<file path="src/rtl/seg_scan_pkg.sv">
// seg_scan_pkg: shared constants, FSM states and hex glyph decode for seg_scan_capture.
package seg_scan_pkg;
  localparam int NUM_DIGITS = 8;
  localparam int SEG_W = 8;
  typedef enum logic {WAIT, HELD} state_t;
  // Active-high {g,f,e,d,c,b,a} glyphs; entry n is the pattern for hex digit n.
  localparam logic [15:0][6:0] GLYPHS = {
    7'h71, 7'h79, 7'h5E, 7'h39, 7'h7C, 7'h77, 7'h6F, 7'h7F,
    7'h07, 7'h7D, 7'h6D, 7'h66, 7'h4F, 7'h5B, 7'h06, 7'h3F
  };
  function automatic logic [4:0] hex_decode(input logic [6:0] pat);
    hex_decode = '0;
    for (int i = 0; i < 16; i++)
      if (pat == GLYPHS[i]) hex_decode = {1'b1, 4'(i)};
  endfunction
endpackage

</file>
<file path="src/rtl/seg_scan_capture_an_dec.sv">
// an_onehot_dec: classifies an active-low anode word as single digit, blank or multi-select.
module an_onehot_dec
  import seg_scan_pkg::*;
(
  input  logic [NUM_DIGITS-1:0] i_an,
  output logic [2:0]            o_idx,
  output logic                  o_one_hot,
  output logic                  o_blank,
  output logic                  o_multi
);
  logic [NUM_DIGITS-1:0] w_low;
  assign w_low     = ~i_an;
  assign o_blank   = w_low == '0;
  assign o_one_hot = !o_blank && (w_low & (w_low - NUM_DIGITS'(1))) == '0;
  assign o_multi   = !o_blank && !o_one_hot;
  always_comb begin
    o_idx = '0;
    for (int i = 0; i < NUM_DIGITS; i++)
      if (w_low[i]) o_idx = 3'(i);
  end
endmodule

</file>
<file path="src/rtl/seg_scan_capture.sv">
// seg_scan_capture: samples a multiplexed 7-seg scan and rebuilds the eight digit patterns.
// Define SEG_SCAN_CAPTURE_HEXDEC_EN to add per-digit hex decode outputs.
module seg_scan_capture
  import seg_scan_pkg::*;
#(
  parameter int STABLE_CYCLES = 16,
  parameter int CNT_W         = 5
) (
  input  logic                        clk,
  input  logic                        rst,
  input  logic [NUM_DIGITS-1:0]       an_i,
  input  logic [SEG_W-1:0]            seg_i,
  output logic [NUM_DIGITS*SEG_W-1:0] digits_o,
  output logic [NUM_DIGITS-1:0]       seen_o,
  output logic                        frame_o,
  output logic                        err_o
`ifdef SEG_SCAN_CAPTURE_HEXDEC_EN
  ,
  output logic [NUM_DIGITS*4-1:0]     hex_o,
  output logic [NUM_DIGITS-1:0]       hex_valid_o
`endif
);
  logic [NUM_DIGITS-1:0] r_an_s1, r_an_s2;
  logic [SEG_W-1:0]      r_seg_s1, r_seg_s2;
  logic [CNT_W-1:0]      r_cnt;
  state_t                r_state;
  logic [2:0]            w_idx;
  logic                  w_one_hot, w_blank, w_multi, w_chg, w_fire, w_wr;
  an_onehot_dec u_dec (
    .i_an      (r_an_s2),
    .o_idx     (w_idx),
    .o_one_hot (w_one_hot),
    .o_blank   (w_blank),
    .o_multi   (w_multi)
  );
  // The second sync stage about to change is the same as it differing from last cycle.
  assign w_chg  = {r_an_s1, r_seg_s1} != {r_an_s2, r_seg_s2};
  assign w_fire = r_state == WAIT && r_cnt == CNT_W'(STABLE_CYCLES);
  assign w_wr   = w_fire && w_one_hot;
  always_ff @(posedge clk or posedge rst) begin
    if (rst) begin
      r_an_s1  <= '1;
      r_an_s2  <= '1;
      r_seg_s1 <= '1;
      r_seg_s2 <= '1;
    end else begin
      r_an_s1  <= an_i;
      r_an_s2  <= r_an_s1;
      r_seg_s1 <= seg_i;
      r_seg_s2 <= r_seg_s1;
    end
  end
  always_ff @(posedge clk or posedge rst) begin
    if (rst) r_cnt <= '0;
    else if (w_chg) r_cnt <= '0;
    else if (r_cnt != CNT_W'(STABLE_CYCLES)) r_cnt <= r_cnt + CNT_W'(1);
  end
  always_ff @(posedge clk or posedge rst) begin
    if (rst) begin
      r_state  <= WAIT;
      digits_o <= '0;
      seen_o   <= '0;
      frame_o  <= 1'b0;
      err_o    <= 1'b0;
    end else begin
      r_state <= w_chg ? WAIT : w_fire ? HELD : r_state;
      frame_o <= seen_o == '1;
      err_o   <= w_fire && w_multi;
      seen_o  <= (seen_o == '1 ? '0 : seen_o) | (w_wr ? NUM_DIGITS'(1) << w_idx : '0);
      if (w_wr) digits_o[{w_idx, 3'b000} +: SEG_W] <= ~r_seg_s2;
    end
  end
`ifdef SEG_SCAN_CAPTURE_HEXDEC_EN
  always_ff @(posedge clk or posedge rst) begin
    if (rst) begin
      hex_o       <= '0;
      hex_valid_o <= '0;
    end else if (w_wr) begin
      {hex_valid_o[w_idx], hex_o[{w_idx, 2'b00} +: 4]} <= hex_decode(~r_seg_s2[6:0]);
    end
  end
`endif
endmodule

</file>
<file path="config.mk">
export PLATFORM = asap7
export DESIGN_NAME = seg_scan_capture
export DESIGN_NICKNAME = d
export VERILOG_FILES = /design/src/rtl/seg_scan_pkg.sv /design/src/rtl/seg_scan_capture_an_dec.sv /design/src/rtl/seg_scan_capture.sv
export SDC_FILE = /design/constraint.sdc
export NUM_CORES = 1
export LEC_CHECK = 0
export BUFFER_PORTS_ARGS = -buffer_cell BUFx2_ASAP7_75t_R
export CORE_ASPECT_RATIO = 0.8
export CORE_MARGIN = 1.5
export CORE_UTILIZATION = 45
export CORNER = BC
export CTS_BUF_LIST = BUFx8_ASAP7_75t_R
export DETAILED_ROUTE_END_ITERATION = 8
export GPL_ROUTABILITY_DRIVEN = 0
export PLACE_DENSITY = 0.67
export SETUP_SLACK_MARGIN = 20.0
export SLEW_MARGIN = 40
export SYNTH_ARGS = -nofsm -noshare
export SYNTH_HDL_FRONTEND = slang
export SYNTH_HIERARCHICAL = 1
export SYNTH_MINIMUM_KEEP_SIZE = 0
export SYNTH_SLANG_ARGS = --single-unit
</file>
<file path="constraint.sdc">
# times in ps, capacitances in fF
create_clock -name clk -period 560 [get_ports clk]
set_input_delay 140 -clock clk [delete_from_list [all_inputs] [get_ports clk]]
set_output_delay 140 -clock clk [all_outputs]
set_load 10 [all_outputs]
</file>
# Word level (Yosys, flattened, before mapping)
# Index checks and enable logic that the tools add are counted.
# W data, S select, Z words.
[word_totals]
inputBits = 18
regBits = 112
wordCells = 50
[classes]
muxes = 14
n_addsub = 3
eq_ne = 4
shifts = 3
bitwise_logic = 5
reduce_logical = 11
[op_table]
columns = ["operator", "count"]
rows = [
  ["$bwmux W64", 1],
  ["$shift A8 B8 Y64 const A", 1],
  ["$shiftx A8 B8 Y64", 1],
  ["$logic_not A8 Y1", 2],
  ["$mux W8", 2],
  ["$ne A16 B16 Y1", 1],
  ["$not A8 Y8", 2],
  ["$mux W3", 4],
  ["$mux W5", 2],
  ["$and A8 B8 Y8", 1],
  ["$eq A8 B8 Y1 const B", 1],
  ["$neg A6 Y8", 1],
  ["$or A8 B8 Y8", 1],
  ["$shl A1 B3 Y8 const A", 1],
  ["$sub A8 B1 Y8 const B", 1],
  ["$add A5 B1 Y5 const B", 1],
  ["$eq A5 B5 Y1 const B", 1],
  ["$logic_and A1 B1 Y1", 5],
  ["$ne A5 B5 Y1 const B", 1],
  ["$mux W2", 2],
  ["$reduce_bool A2 Y1", 2],
  ["$mux W1", 3],
  ["$logic_not A1 Y1", 2],
  ["$not A1 Y1", 1],
]

# Logic depth before layout (Yosys ltp)
# Gate-level depths: netlist of the first run.
[depth]
word_depth = 11
ltp_mapped = 12
depth_no_buf = 9

# Cells and area by module
# Netlist of the first run, hierarchy kept.
[modules_own_cells]
columns = ["module", "cells_each", "area_per_inst_um2", "n_inst"]
rows = [
  ["seg_scan_capture", 442, 70.305, 1],
  ["an_onehot_dec", 26, 2.231, 1],
]

# Worst setup path before layout of the first run
# No wires, ideal clock.
[synth_timing]
path_kind = "reg-to-reg"
from = "reg r_an_s2[1]"
to = "reg digits_o[10]"
path_buffers = 2
setup_time_ps = 14.8
period_less_slack_ps = 282.3
path_slack_ps = 277.7
required_time_ps = 545.2
arrival_ps = 267.5
path_stages_with_launch = 12
cell_sequence = "DFFASRHQNx1 INVx1 AND5x1 OA211x2 OR3x2 AND3x2 INVx1 OR3x1 BUFx2 BUFx3 NOR2x1 OA21x2"
[synth_rtl]
columns = ["item", "line_no", "source"]
rows = [
  ["start, declared", "seg_scan_capture.sv:23", "logic [NUM_DIGITS-1:0] r_an_s1, r_an_s2;"],
  ["start signal, assigned", "seg_scan_capture.sv:48", "r_an_s2 <= r_an_s1;"],
  ["$not A8 Y8 *", "seg_scan_capture_an_dec.sv:12", "assign w_low = ~i_an;"],
  ["$sub A8 B1 Y8", "seg_scan_capture_an_dec.sv:14", "assign o_one_hot = !o_blank && (w_low & (w_low - NUM_DIGITS'(1))) == '0;"],
  ["$and A8 B8 Y8", "seg_scan_capture_an_dec.sv:14", ""],
  ["$logic_not A8 Y1", "seg_scan_capture_an_dec.sv:14", ""],
  ["$logic_and A1 B1 Y1 *", "seg_scan_capture_an_dec.sv:14", ""],
  ["named net w_one_hot", "seg_scan_capture.sv:28", "logic w_one_hot, w_blank, w_multi, w_chg, w_fire, w_wr;"],
  ["$logic_and A1 B1 Y1 *", "seg_scan_capture.sv:39", "assign w_wr = w_fire && w_one_hot;"],
  ["end signal, assigned by index", "seg_scan_capture.sv:70", "if (w_wr) digits_o[{w_idx, 3'b000} +: SEG_W] <= ~r_seg_s2;"],
  ["end, declared", "seg_scan_capture.sv:13", "output logic [NUM_DIGITS*SEG_W-1:0] digits_o,"],
]
# Mark *: on every way through the listed nets, which the timed path passes. The rest lies on a longest branch.
# A chain may end at the register's enable or synchronous reset.

# Worst setup path after layout of the first run
[layout_timing]
from = "reg r_an_s2[2]"
to = "reg digits_o[47]"
[layout_between]
elab_chain_len = 10
[layout_lines]
columns = ["item", "line_no", "source"]
rows = [
  ["$not A8 Y8 *", "seg_scan_capture_an_dec.sv:12", ""],
  ["$mux W2 * (2 in series)", "seg_scan_capture_an_dec.sv:19", "if (w_low[i]) o_idx = 3'(i);"],
  ["$mux W3 * (4 in series)", "seg_scan_capture_an_dec.sv:19", ""],
  ["named net w_idx[0]", "seg_scan_capture.sv:27", "logic [2:0] w_idx;"],
  ["$neg A6 Y8 *", "seg_scan_capture.sv:70", ""],
  ["$shiftx A8 B8 Y64 / $shift A8 B8 Y64 (equally long branches)", "seg_scan_capture.sv:70", ""],
  ["$bwmux W64 *", "seg_scan_capture.sv:70", ""],
]
# Marked as above.

==> summary.md, run 1 <==
| Metric | Value |
|---|---|
| Total negative slack | `0 ps` |
| Hold Path Class | `reg -> reg` |
| Hpwl dp | `1056 µm` |
| Final Max Tran Viols | `0` |
| Syn avg cell area | `0.1552 µm²` |
| CTS resizes | `0` |
| Max_cap viols | `0` |
| RSZ-0062 raised after global routing | `false` |
| Total GRT Usage | `7.135%` |
| Nets | `677` |
| CP Launch Type | `register` |
| Via count | `4785` |
| Max VDD drop | `1.845 mV` |
| Cell area after synthesis | `72.49 µm²` |
| Post-route setup slack | `220.1 ps` |
| Pre-CTS worst setup slack | `224.4 ps` |
| Share of cells above drive strength 1 | `30.57%` |
| Skew-Pair Late Insertion Delay | `44 ps` |
| CTS Hold Bufs | `0` |
| Port Buf Inserts | `91` |
| Critical Setup Path Class | `reg -> reg` |
| Die area | `246.7 µm²` |
| CTS tree | `built` |
| P_leak | `42.91 nW` |
| Status | `completed` |
| Worst-path fanout max | `37` |
| Drt pass-1 iters | `2` |
| Yosys warning count | `33` |
| Die width | `17.19 µm` |
| Wire length per cell | `1.950 µm` |
| Setup Skew | `3.604 ps` |
| Final hold vios | `0` |
| Crit end category | `register` |
| Final wirelength | `1455 µm` |
| Arr. time, crit path | `369 ps` |
| Final setup fails | `0` |
| Area delta synth->final | `20.53%` |
| Routed Antenna Nets | `0` |
| Power, Total | `0.4149 mW` |
| Final critical-path required period | `339.9 ps` |
| Total gr overflow | `0` |
| Ports | `92` |
| Slew margin rel. | `57.20%` |
| Worst-case clock buffer depth | `2` |
| Fmax | `2942 MHz` |
| Initial Utilization | `46.29%` |
| Pwr dens | `4748 mW/mm²` |
| Cells after DPL | `726` |
| Row count | `41` |
| First-pass GRT wire length | `2309 µm` |
| Slew @ Worst Pin | `136.9 ps` |
| Worst-path clk slew | `17 ps` |
| DRT iter0 DRCs | `94` |
| DRC violations left | `0` |
| Req. time, crit path | `589 ps` |
| Synth Instances | `467` |
| Largest net degree at the start of global routing | `69` |
| Post-route insts no fill | `746` |
| Root Buffer | `BUFx8` |
| Fin crit share | `60.70%` |
| Htree depth | `3` |
| Core area | `156.6 µm²` |
| Vias per cell | `6.414` |
| CTS Buf Count | `9` |
| Die height | `14.35 µm` |
| Clk sinks | `112` |
| Post-CTS Repair Setup Buffers | `0` |
| Antenna Cells | `0` |
| Number of global-route vias before repair | `4351` |
[cells in the final DEF (no fill, tap or decap)]
cell type	instances
AND2x2	1
DFFASRHQNx1	112
BUFx3	1
OR3x1	14
AND5x2	2
AND5x1	1
AND4x1	7
MAJx2	1
AO21x1	33
XNOR2x2	17
AND4x2	1
OR3x2	1
NOR2x1	3
NAND3x1	1
AND3x1	14
INVx5	2
BUFx2	91
OAI21x1	5
OR2x2	1
OA21x2	62
INVx4	2
XOR2x2	1
OA211x2	1
NAND2x1	10
INVx1	110
TIEHIx1	112
AND3x2	1
NOR3x1	4
BUFx16f	2
BUFx8	9
INVx3	2
BUFx6f	3
OR4x1	35
INVx2	2
[critical path, cell delays in order (launching register included)]
cell and delay [ps]:
DFFASRHQNx1 45, INVx1 18, INVx1 12, OAI21x1 7
AO21x1 16, AO21x1 14, BUFx3 33, AND4x1 28
AND3x1 61, NAND2x1 59, OA21x2 26
[final cells by class]
class	instances	area, µm²
Clock inverter	7	0.5686
Multi-Input combinational cell	216	22.80
Sequential cell	112	42.46
Fill cell	834	69.24
Clock buffer	9	1.575
Inverter	111	4.884
Timing Repair Buffer	97	7.800
Tie cell	112	4.899
Tap cell	82	2.391
[power by group]
| part | leakage (nW) | switching, mW | internal, mW |
|---|---|---|---|
| clock network | 1.78 | 0.105 | 0.0801 |
| registers | 11.7 | 0.00674 | 0.187 |
| logic | 29.4 | 0.0225 | 0.0130 |
[path summary, 6_finish.rpt]
kind / start / endpoint / slack [ps] / cells past startpoint
setup reg to reg: r_an_s2[2]$_DFF_PP1_ / digits_o[47]$_DFFE_PP0P_ / 220 / 10
hold reg to reg: r_an_s1[7]$_DFF_PP1_ / r_an_s2[7]$_DFF_PP1_ / 36 / 1
hold / removal: r_an_s1[7]$_DFF_PP1_ / r_an_s2[7]$_DFF_PP1_ / 36 / 1
min in group asynchronous: rst / digits_o[61]$_DFFE_PP0P_ / 104 / 2
max in group asynchronous: rst / r_an_s1[5]$_DFF_PP1_ / 368 / 4
setup / recovery: r_an_s2[2]$_DFF_PP1_ / digits_o[47]$_DFFE_PP0P_ / 220 / 10
[per-layer routing]
metal,routed length [µm],up-vias,GRT usage (%)
M1,-,1770,-
M2,589,2648,17.59
M3,676,323,13.11
M4,157,44,3.004
M5,32,0,1.530
M6,0,0,0
M7,0,-,0
[sequential cells by signal, indices dropped and copies added, names as in the netlist, 5 cells and up]
register / count
digits_o: 64
r_an_s1: 8
r_an_s2: 8
r_seg_s1: 8
r_seg_s2: 8
seen_o: 8
r_cnt: 5
[per-stage QoR]
step | utilization (%) | instance area, µm² | hold slack [ps]
global route | 55.79 | 87.38 | 37.16
finish | 55.79 | 87.38 | 35.72
detailed placement | 53.83 | 84.30 | 36.60
CTS | 55.19 | 86.44 | 36.92
global placement | 53.83 | 84.30 | 36.56
floorplan | - | 77.35 | 35.37
(Power assumes the default switching activity.)
==> run 2, diff against run 1 <==
Settings changed: ABC_AREA set to 1, PLACE_DENSITY 0.67 to 0.69.
Clock period 560 ps to 280 ps, I/O delays scaled along.
==> summary.md, run 2 <==
| Metric | Value |
|---|---|
| Compound-cell area share of the yosys netlist | `10.74%` |
| Core area | `196.5 µm² (was 156.6 µm²)` |
| Largest net degree at the start of global routing | `38 (was 69)` |
| Critical path's slowest cell | `DFFASRHQNx1 (was AND3x1)` |
| Antenna Cells | `0 (unchanged)` |
| Worst r2r src | `r_an_s2[3]$_DFF_PP1_ (was r_an_s2[2]$_DFF_PP1_)` |
| Hold Path Class | `in -> reg (was reg -> reg)` |
| Fin crit share | `89.70% (was 60.70%)` |
| CTS tree | `built (unchanged)` |
| Fill cell count | `992 (was 834)` |
| Req. time, crit path | `318 ps (was 589 ps)` |
| Fraction of the yosys area taken by sequential cells | `46.82%` |
| Predominant post-synthesis flop cell | `DFFASRHQNx1` |
| DRT iter0 DRCs | `117 (was 94)` |
| Final critical-path required period | `251.1 ps (was 339.9 ps)` |
| Max VDD drop | `3.428 mV (was 1.845 mV)` |
| CP Launch Type | `register (unchanged)` |
| Critical Setup Path Class | `reg -> reg (unchanged)` |
| Adder-Cell Fraction of Synth Area | `0%` |
| RSZ-0062 raised after global routing | `false (unchanged)` |
| CTS Buf Count | `9 (unchanged)` |
| Die height | `15.70 µm (was 14.35 µm)` |
| Slew @ Worst Pin | `110.1 ps (was 136.9 ps)` |
| Crit end category | `register (unchanged)` |
| P_leak | `51.79 nW (was 42.91 nW)` |
| Reg-to-reg setup timing slack | `29 ps (was 220 ps)` |
| CTS Hold Bufs | `0 (unchanged)` |
| Skew-Pair Late Insertion Delay | `43 ps (was 44 ps)` |
| Slew margin rel. | `65.59% (was 57.20%)` |
| Row count | `46 (was 41)` |
| Most common cell on crit path | `NOR2x2` |
| Port Buf Inserts | `91 (unchanged)` |
| Yosys warning count | `33 (unchanged)` |
| Pwr dens | `8358 mW/mm² (was 4748 mW/mm²)` |
| Share of cells above drive strength 1 | `28.83% (was 30.57%)` |
| Worst-path fanout max | `16 (was 37)` |
| Via count | `5394 (was 4785)` |
| Commonest non-fill, non-tap cells in the layout | `DFFASRHQNx1 (112), TIEHIx1 (112), INVx1 (111), BUFx2 (91), OAI21x1 (67) (was DFFASRHQNx1 (112), TIEHIx1 (112), INVx1 (110), BUFx2 (91), OA21x2 (62))` |
| Final hold vios | `0 (unchanged)` |
| Worst-path clk slew | `17 ps (about the same)` |
| Commonest cells in the netlist | `DFFASRHQNx1 (112), INVx1 (111), OAI21x1 (67), NAND3x1 (64), NAND2x2 (49)` |
| Reg with most FFs | `digits_o (unchanged)` |
| Htree depth | `3 (unchanged)` |
| Nets | `783 (was 677)` |
| Post-synthesis simple-gate area fraction | `28.10%` |
| Critical path cell sequence | `INVx1, NAND2x2, NOR2x2, AOI21x1, NOR2x2, NAND2x2, NOR2x2, INVx1, NOR2x2, BUFx6f, NAND3x1, NAND2x2 (was INVx1, INVx1, OAI21x1, AO21x1, AO21x1, BUFx3, AND4x1, AND3x1, NAND2x1, OA21x2)` |
| Seq cells post-synth | `112` |
| Top cells by area, synth | `DFFASRHQNx1 (47%), NAND3x1 (11%), OAI21x1 (8.6%)` |
| Hold_sp | `seg_i[1] (was r_an_s1[7]$_DFF_PP1_)` |
| Post-synthesis xor/xnor area fraction | `3.183%` |
| Final wirelength | `1715 µm (was 1455 µm)` |
| Hold_ws | `23.62 ps (was 35.72 ps)` |
| Hpwl dp | `1293 µm (was 1056 µm)` |
| Clk sinks | `112 (unchanged)` |
| Max_cap viols | `0 (unchanged)` |
| Syn avg cell area | `0.1637 µm² (was 0.1552 µm²)` |
| Setup Skew | `3.437 ps (was 3.604 ps)` |
| Total gr overflow | `0 (unchanged)` |
| Fmax | `3982 MHz (was 2942 MHz)` |
| Storage element area | `42.46 µm² (unchanged)` |
| Die width | `18.87 µm (was 17.19 µm)` |
| Vias per cell | `6.258 (was 6.414)` |
| First-pass GRT wire length | `2743 µm (was 2309 µm)` |
| Synth Instances | `554 (was 467)` |
| Final Max Tran Viols | `0 (unchanged)` |
| Arr. time, crit path | `289 ps (was 369 ps)` |
| Crit. Startpoint | `r_an_s2[3]$_DFF_PP1_ (was r_an_s2[2]$_DFF_PP1_)` |
| Post-synth top area share | `46.82%` |
| Area delta synth->final | `16.43% (was 20.53%)` |
| Post-synth ARST share | `100.0%` |
| Cell area after synthesis | `90.69 µm² (was 72.49 µm²)` |
| Routed Antenna Nets | `0 (unchanged)` |
| Largest family of logic cells by synthesized area | `simple AND/OR/NAND/NOR gates` |
| Total GRT Usage | `7.184% (was 7.135%)` |
| Die area | `296.2 µm² (was 246.7 µm²)` |
| Final setup fails | `0 (unchanged)` |
| Yosys cell types | `25` |
| Count leader, synth | `DFFASRHQNx1` |
| Max reg flops | `64 (unchanged)` |
| Multi-input gate area | `38.11 µm² (was 22.80 µm²)` |
| Status | `completed (unchanged)` |
| Ports | `92 (unchanged)` |
| Largest stage delay, worst path | `46 ps (was 61 ps)` |
| Worst-case clock buffer depth | `2 (unchanged)` |
| Total negative slack | `0 ps (unchanged)` |
| Wire length per cell | `1.990 µm (was 1.950 µm)` |
| Initial Utilization | `46.15% (was 46.29%)` |
| Number of global-route vias before repair | `5184 (was 4351)` |
| DRC violations left | `0 (unchanged)` |
| Drt pass-1 iters | `4 (was 2)` |
| Root Buffer | `BUFx8 (unchanged)` |
| Post-synth top area cell | `DFFASRHQNx1` |
==> run 2: metrics by stage <==
| stage | instance area [µm²] | std cells | utilization [%] | setup WS, ps | total power [mW] |
|---|---|---|---|---|---|
| finish | 105.6 | 862 | 53.73 | 28.85 | 0.8825 |
| global route | 105.6 | 862 | 53.73 | 20.12 | 0.9101 |
| CTS | 104.9 | 857 | 53.39 | 20.53 | 0.8882 |
| detailed placement | 102.6 | 841 | 52.22 | 26.18 | 0.4994 |
| global placement | 102.6 | 841 | 52.22 | 33.08 | 0.4979 |
| floorplan | 95.56 | 665 | - | 43.61 | 0.4839 |
==> run 2: path summary, 6_finish.rpt <==
| path | depth (start not counted) | endpoint |
|---|---|---|
| min in group asynchronous | 2 | err_o$_DFF_PP0_ |
| hold reg to reg | 1 | r_an_s2[4]$_DFF_PP1_ |
| max in group asynchronous | 3 | digits_o[60]$_DFFE_PP0P_ |
| hold / removal | 1 | r_seg_s1[1]$_DFF_PP1_ |
| setup reg to reg | 12 | digits_o[40]$_DFFE_PP0P_ |
| setup / recovery | 12 | digits_o[40]$_DFFE_PP0P_ |
==> run 2: layout make-up <==
class	instances	area share, %
Clock buffer	11	1.823
Clock inverter	5	0.3590
Inverter	120	5.123
Multi-Input combinational cell	291	36.10
Sequential cell	112	40.21
Tap cell	92	2.541
Tie cell	112	4.640
Timing Repair Buffer	119	9.210
==> run 2: where the power goes <==
| group | internal [mW] | total [mW] | switching, mW |
|---|---|---|---|
| Combinational | 0.0313 | 0.108 | 0.0770 |
| Sequential | 0.374 | 0.381 | 0.00667 |
| Clock | 0.187 | 0.393 | 0.206 |
| Total | 0.593 | 0.882 | 0.290 |
==> run 2: timing repair <==
| action | in CTS | in global routing |
|---|---|---|
| setup buffers | 0 | 5 |
| resized for setup | 0 | 4 |
| endpoints found under the setup margin | 0 | 41 |
==> run 2: routing by layer <==
layer  up-vias  routed length (µm)  global-route usage (%)
M2        3040                 668                   16.83
M1        2001                   -                       -
M7           -                   0                       0
M4          51                 161                   2.537
M5           0                  47                   1.639
M3         302                 837                   14.06
M6           0                   0                       0
==> run 2: critical path: cells and delay by family (launching register included) <==
family          cells  cell delay, ps
simple gates        8             117
flops               1              46
buf+inv             3              58
compound gates      1              14
==> run 2: logic make-up (layout without fill, tap and decap cells) <==
kind of cell	Yosys count	count (layout)
xor gates and xnor gates	18	18
and+or+nand+nor	191	191
AOI/OAI and AO/OA	82	82
DFF	112	112
buffers and inverters	150	255
other	1	112
==> run 3, diff against run 2 <==
Settings changed: CORE_ASPECT_RATIO 0.8 to unset.
==> summary.md, run 3 (synthesis gave the netlist of run 2 again) <==
| Metric | Value |
|---|---|
| Status | `completed (unchanged)` |
| Max VDD drop | `3.253 mV (was 3.428 mV)` |
| Worst-path fanout max | `34 (was 16)` |
| Combinational fraction of design power | `12.4% (was 12.3%)` |
| Drt pass-1 iters | `4 (unchanged)` |
| Crit end category | `register (unchanged)` |
| Arr. time, crit path | `278 ps (was 289 ps)` |
| CTS tree | `built (unchanged)` |
| Nets | `778 (was 783)` |
| Hpwl dp | `1234 µm (was 1293 µm)` |
| Largest net degree at the start of global routing | `74 (was 38)` |
| Fin crit share | `89.09% (was 89.70%)` |
| Reg-to-reg setup timing slack | `31 ps (was 29 ps)` |
| Ports | `92 (unchanged)` |
| Sw frac | `33.19% (was 32.81%)` |
| Worst r2r dst | `digits_o[58]$_DFFE_PP0P_ (was digits_o[40]$_DFFE_PP0P_)` |
| Htree depth | `3 (unchanged)` |
| Clk sinks | `112 (unchanged)` |
| Slew @ Worst Pin | `134.7 ps (was 110.1 ps)` |
| Worst r2r src | `r_an_s2[3]$_DFF_PP1_ (unchanged)` |
| Storage element area | `42.46 µm² (unchanged)` |
| Row count | `52 (was 46)` |
| Cells after DPL | `853 (was 841)` |
| Clk pwr share | `43.6% (was 44.5%)` |
| Die height | `17.20 µm (was 15.70 µm)` |
| First-pass GRT wire length | `2611 µm (was 2743 µm)` |
| RSZ-0062 raised after global routing | `false (unchanged)` |
| Die area | `295.7 µm² (was 296.2 µm²)` |
| CTS resizes | `0 (unchanged)` |
| Internal Dissipation | `0.5785 mW (was 0.5929 mW)` |
| Placed Area | `102.8 µm² (was 102.6 µm²)` |
| Fill cell count | `1006 (was 992)` |
| Critical Setup Path Class | `reg -> reg (unchanged)` |
| Routed Antenna Nets | `0 (unchanged)` |
| CTS Buf Count | `9 (unchanged)` |
| CP Launch Type | `register (unchanged)` |
| Total negative slack | `0 ps (unchanged)` |
| Slew margin rel. | `57.90% (was 65.59%)` |
| P_leak | `50.50 nW (was 51.79 nW)` |
| Max_cap viols | `0 (unchanged)` |
| Worst-path clk slew | `17 ps (about the same)` |
| Initial Utilization | `45.65% (was 46.15%)` |
| Wire length per cell | `1.873 µm (was 1.990 µm)` |
| Fmax | `4009 MHz (was 3982 MHz)` |
| P_sw | `0.2874 mW (was 0.2896 mW)` |
| Hold Path Stages | `1 (unchanged)` |
| Final setup fails | `0 (unchanged)` |
| Total gr overflow | `0 (unchanged)` |
| Root Buffer | `BUFx8 (unchanged)` |
| Power, Total | `0.8660 mW (was 0.8825 mW)` |
| Final critical-path required period | `249.4 ps (was 251.1 ps)` |
| Hold_sp | `seg_i[0] (was seg_i[1])` |
| DRT iter0 DRCs | `93 (was 117)` |
| Die width | `17.20 µm (was 18.87 µm)` |
| DRC violations left | `0 (unchanged)` |
| Vias per cell | `6.078 (was 6.258)` |
| Final Cell Area | `105.1 µm² (was 105.6 µm²)` |
| CTS Hold Bufs | `0 (unchanged)` |
| Antenna Cells | `0 (unchanged)` |
| Final hold vios | `0 (unchanged)` |
| R2R cell count | `11 (was 12)` |
| Share of cells above drive strength 1 | `28.37% (was 28.83%)` |
| Skew-Pair Late Insertion Delay | `43 ps (about the same)` |
| Core area | `198.6 µm² (was 196.5 µm²)` |
| Port Buf Inserts | `91 (unchanged)` |
| Number of global-route vias before repair | `4968 (was 5184)` |
| Post-route insts no fill | `869 (was 862)` |
| Final Max Tran Viols | `0 (unchanged)` |
| Total GRT Usage | `6.796% (was 7.184%)` |
| Post-CTS Repair Setup Buffers | `0 (unchanged)` |
| Max reg flops | `64 (unchanged)` |
| Sequential share of power | `44.0% (was 43.2%)` |
| Hold Path Class | `in -> reg (unchanged)` |
| Via count | `5282 (was 5394)` |
| Setup Skew | `3.765 ps (was 3.437 ps)` |
| Multi-input gate area | `38.24 µm² (was 38.11 µm²)` |
| Req. time, crit path | `308 ps (was 318 ps)` |
| Final wirelength | `1628 µm (was 1715 µm)` |
| Hold endpoint | `r_seg_s1[0]$_DFF_PP1_ (was r_seg_s1[1]$_DFF_PP1_)` |
| Worst-case clock buffer depth | `2 (unchanged)` |
| Reg with most FFs | `digits_o (unchanged)` |
| Commonest non-fill, non-tap cells in the layout | `INVx1 (112), DFFASRHQNx1 (112), TIEHIx1 (112), BUFx2 (91), OAI21x1 (67) (was DFFASRHQNx1 (112), TIEHIx1 (112), INVx1 (111), BUFx2 (91), OAI21x1 (67))` |
| Pwr dens | `8239 mW/mm² (was 8358 mW/mm²)` |
| Area delta synth->final | `15.90% (was 16.43%)` |
==> run 3: changes by cell type in the layout (fill, tap and decap cells not counted), moves of 2 or more <==
cell | previous run | this run
BUFx3 | 21 | 19
INVx5 | 0 | 2
BUFx12f | 2 | 0
INVx4 | 3 | 0
==> run 3: power by group through the flow <==
stage	Clock (mW)	Sequential, mW	Combinational, mW
after CTS	0.384	0.382	0.107
final	0.378	0.381	0.107
after detailed placement	0	0.391	0.107
after global routing	0.402	0.381	0.113
after global placement	0	0.391	0.106
after floorplan	0	0.390	0.0936
==> run 3: layer usage <==
| layer | track usage, % | routed length (µm) | vias to the layer above |
|---|---|---|---|
| M4 | 1.778 | 123 | 49 |
| M2 | 15.72 | 618 | 2986 |
| M1 | - | - | 1991 |
| M5 | 1.619 | 35 | 0 |
| M3 | 13.96 | 850 | 256 |
| M7 | 0 | 0 | - |
| M6 | 0 | 0 | 0 |
==> run 3: critical path, cell delays in order, from the launching register on <==
cell and delay [ps]:
DFFASRHQNx1 45, INVx1 19, NAND2x2 20, NOR2x2 15
AOI21x1 14, NOR2x2 12, NAND2x2 11, NOR2x2 11
NAND3x2 16, BUFx6f 26, OAI21x1 17, NAND2x2 12
==> run 3: layout make-up <==
type	count	area share, %
Tap cell	104	2.885
Clock buffer	10	1.665
Inverter	120	5.146
Clock inverter	6	0.4161
Multi-Input combinational cell	291	36.39
Tie cell	112	4.661
Timing Repair Buffer	114	8.448
Sequential cell	112	40.39
==> run 3: worst max path at each step <==
stage	startpoint	endpoint	slack, ps	depth (start not counted)
after floorplan	rst	r_an_s1[0]$_DFF_PP1_	44	1
after global placement	r_an_s2[3]$_DFF_PP1_	digits_o[9]$_DFFE_PP0P_	40	12
after detailed placement	r_an_s2[3]$_DFF_PP1_	digits_o[10]$_DFFE_PP0P_	37	12
after CTS	r_an_s2[3]$_DFF_PP1_	digits_o[10]$_DFFE_PP0P_	34	12
after global routing	r_an_s2[3]$_DFF_PP1_	digits_o[58]$_DFFE_PP0P_	20	11
final	r_an_s2[3]$_DFF_PP1_	digits_o[58]$_DFFE_PP0P_	31	11
==> run 3: metrics by stage <==
| step | hold WS [ps] | utilization [%] | setup WS [ps] |
|---|---|---|---|
| final | 23.73 | 52.91 | 30.56 |
| after global routing | 20.48 | 52.91 | 20.42 |
| after CTS | 23.36 | 52.85 | 34.21 |
| after detailed placement | 37.72 | 51.75 | 37.08 |
| after global placement | 36.68 | 51.75 | 40.33 |
| after floorplan | 35.37 | - | 43.61 |
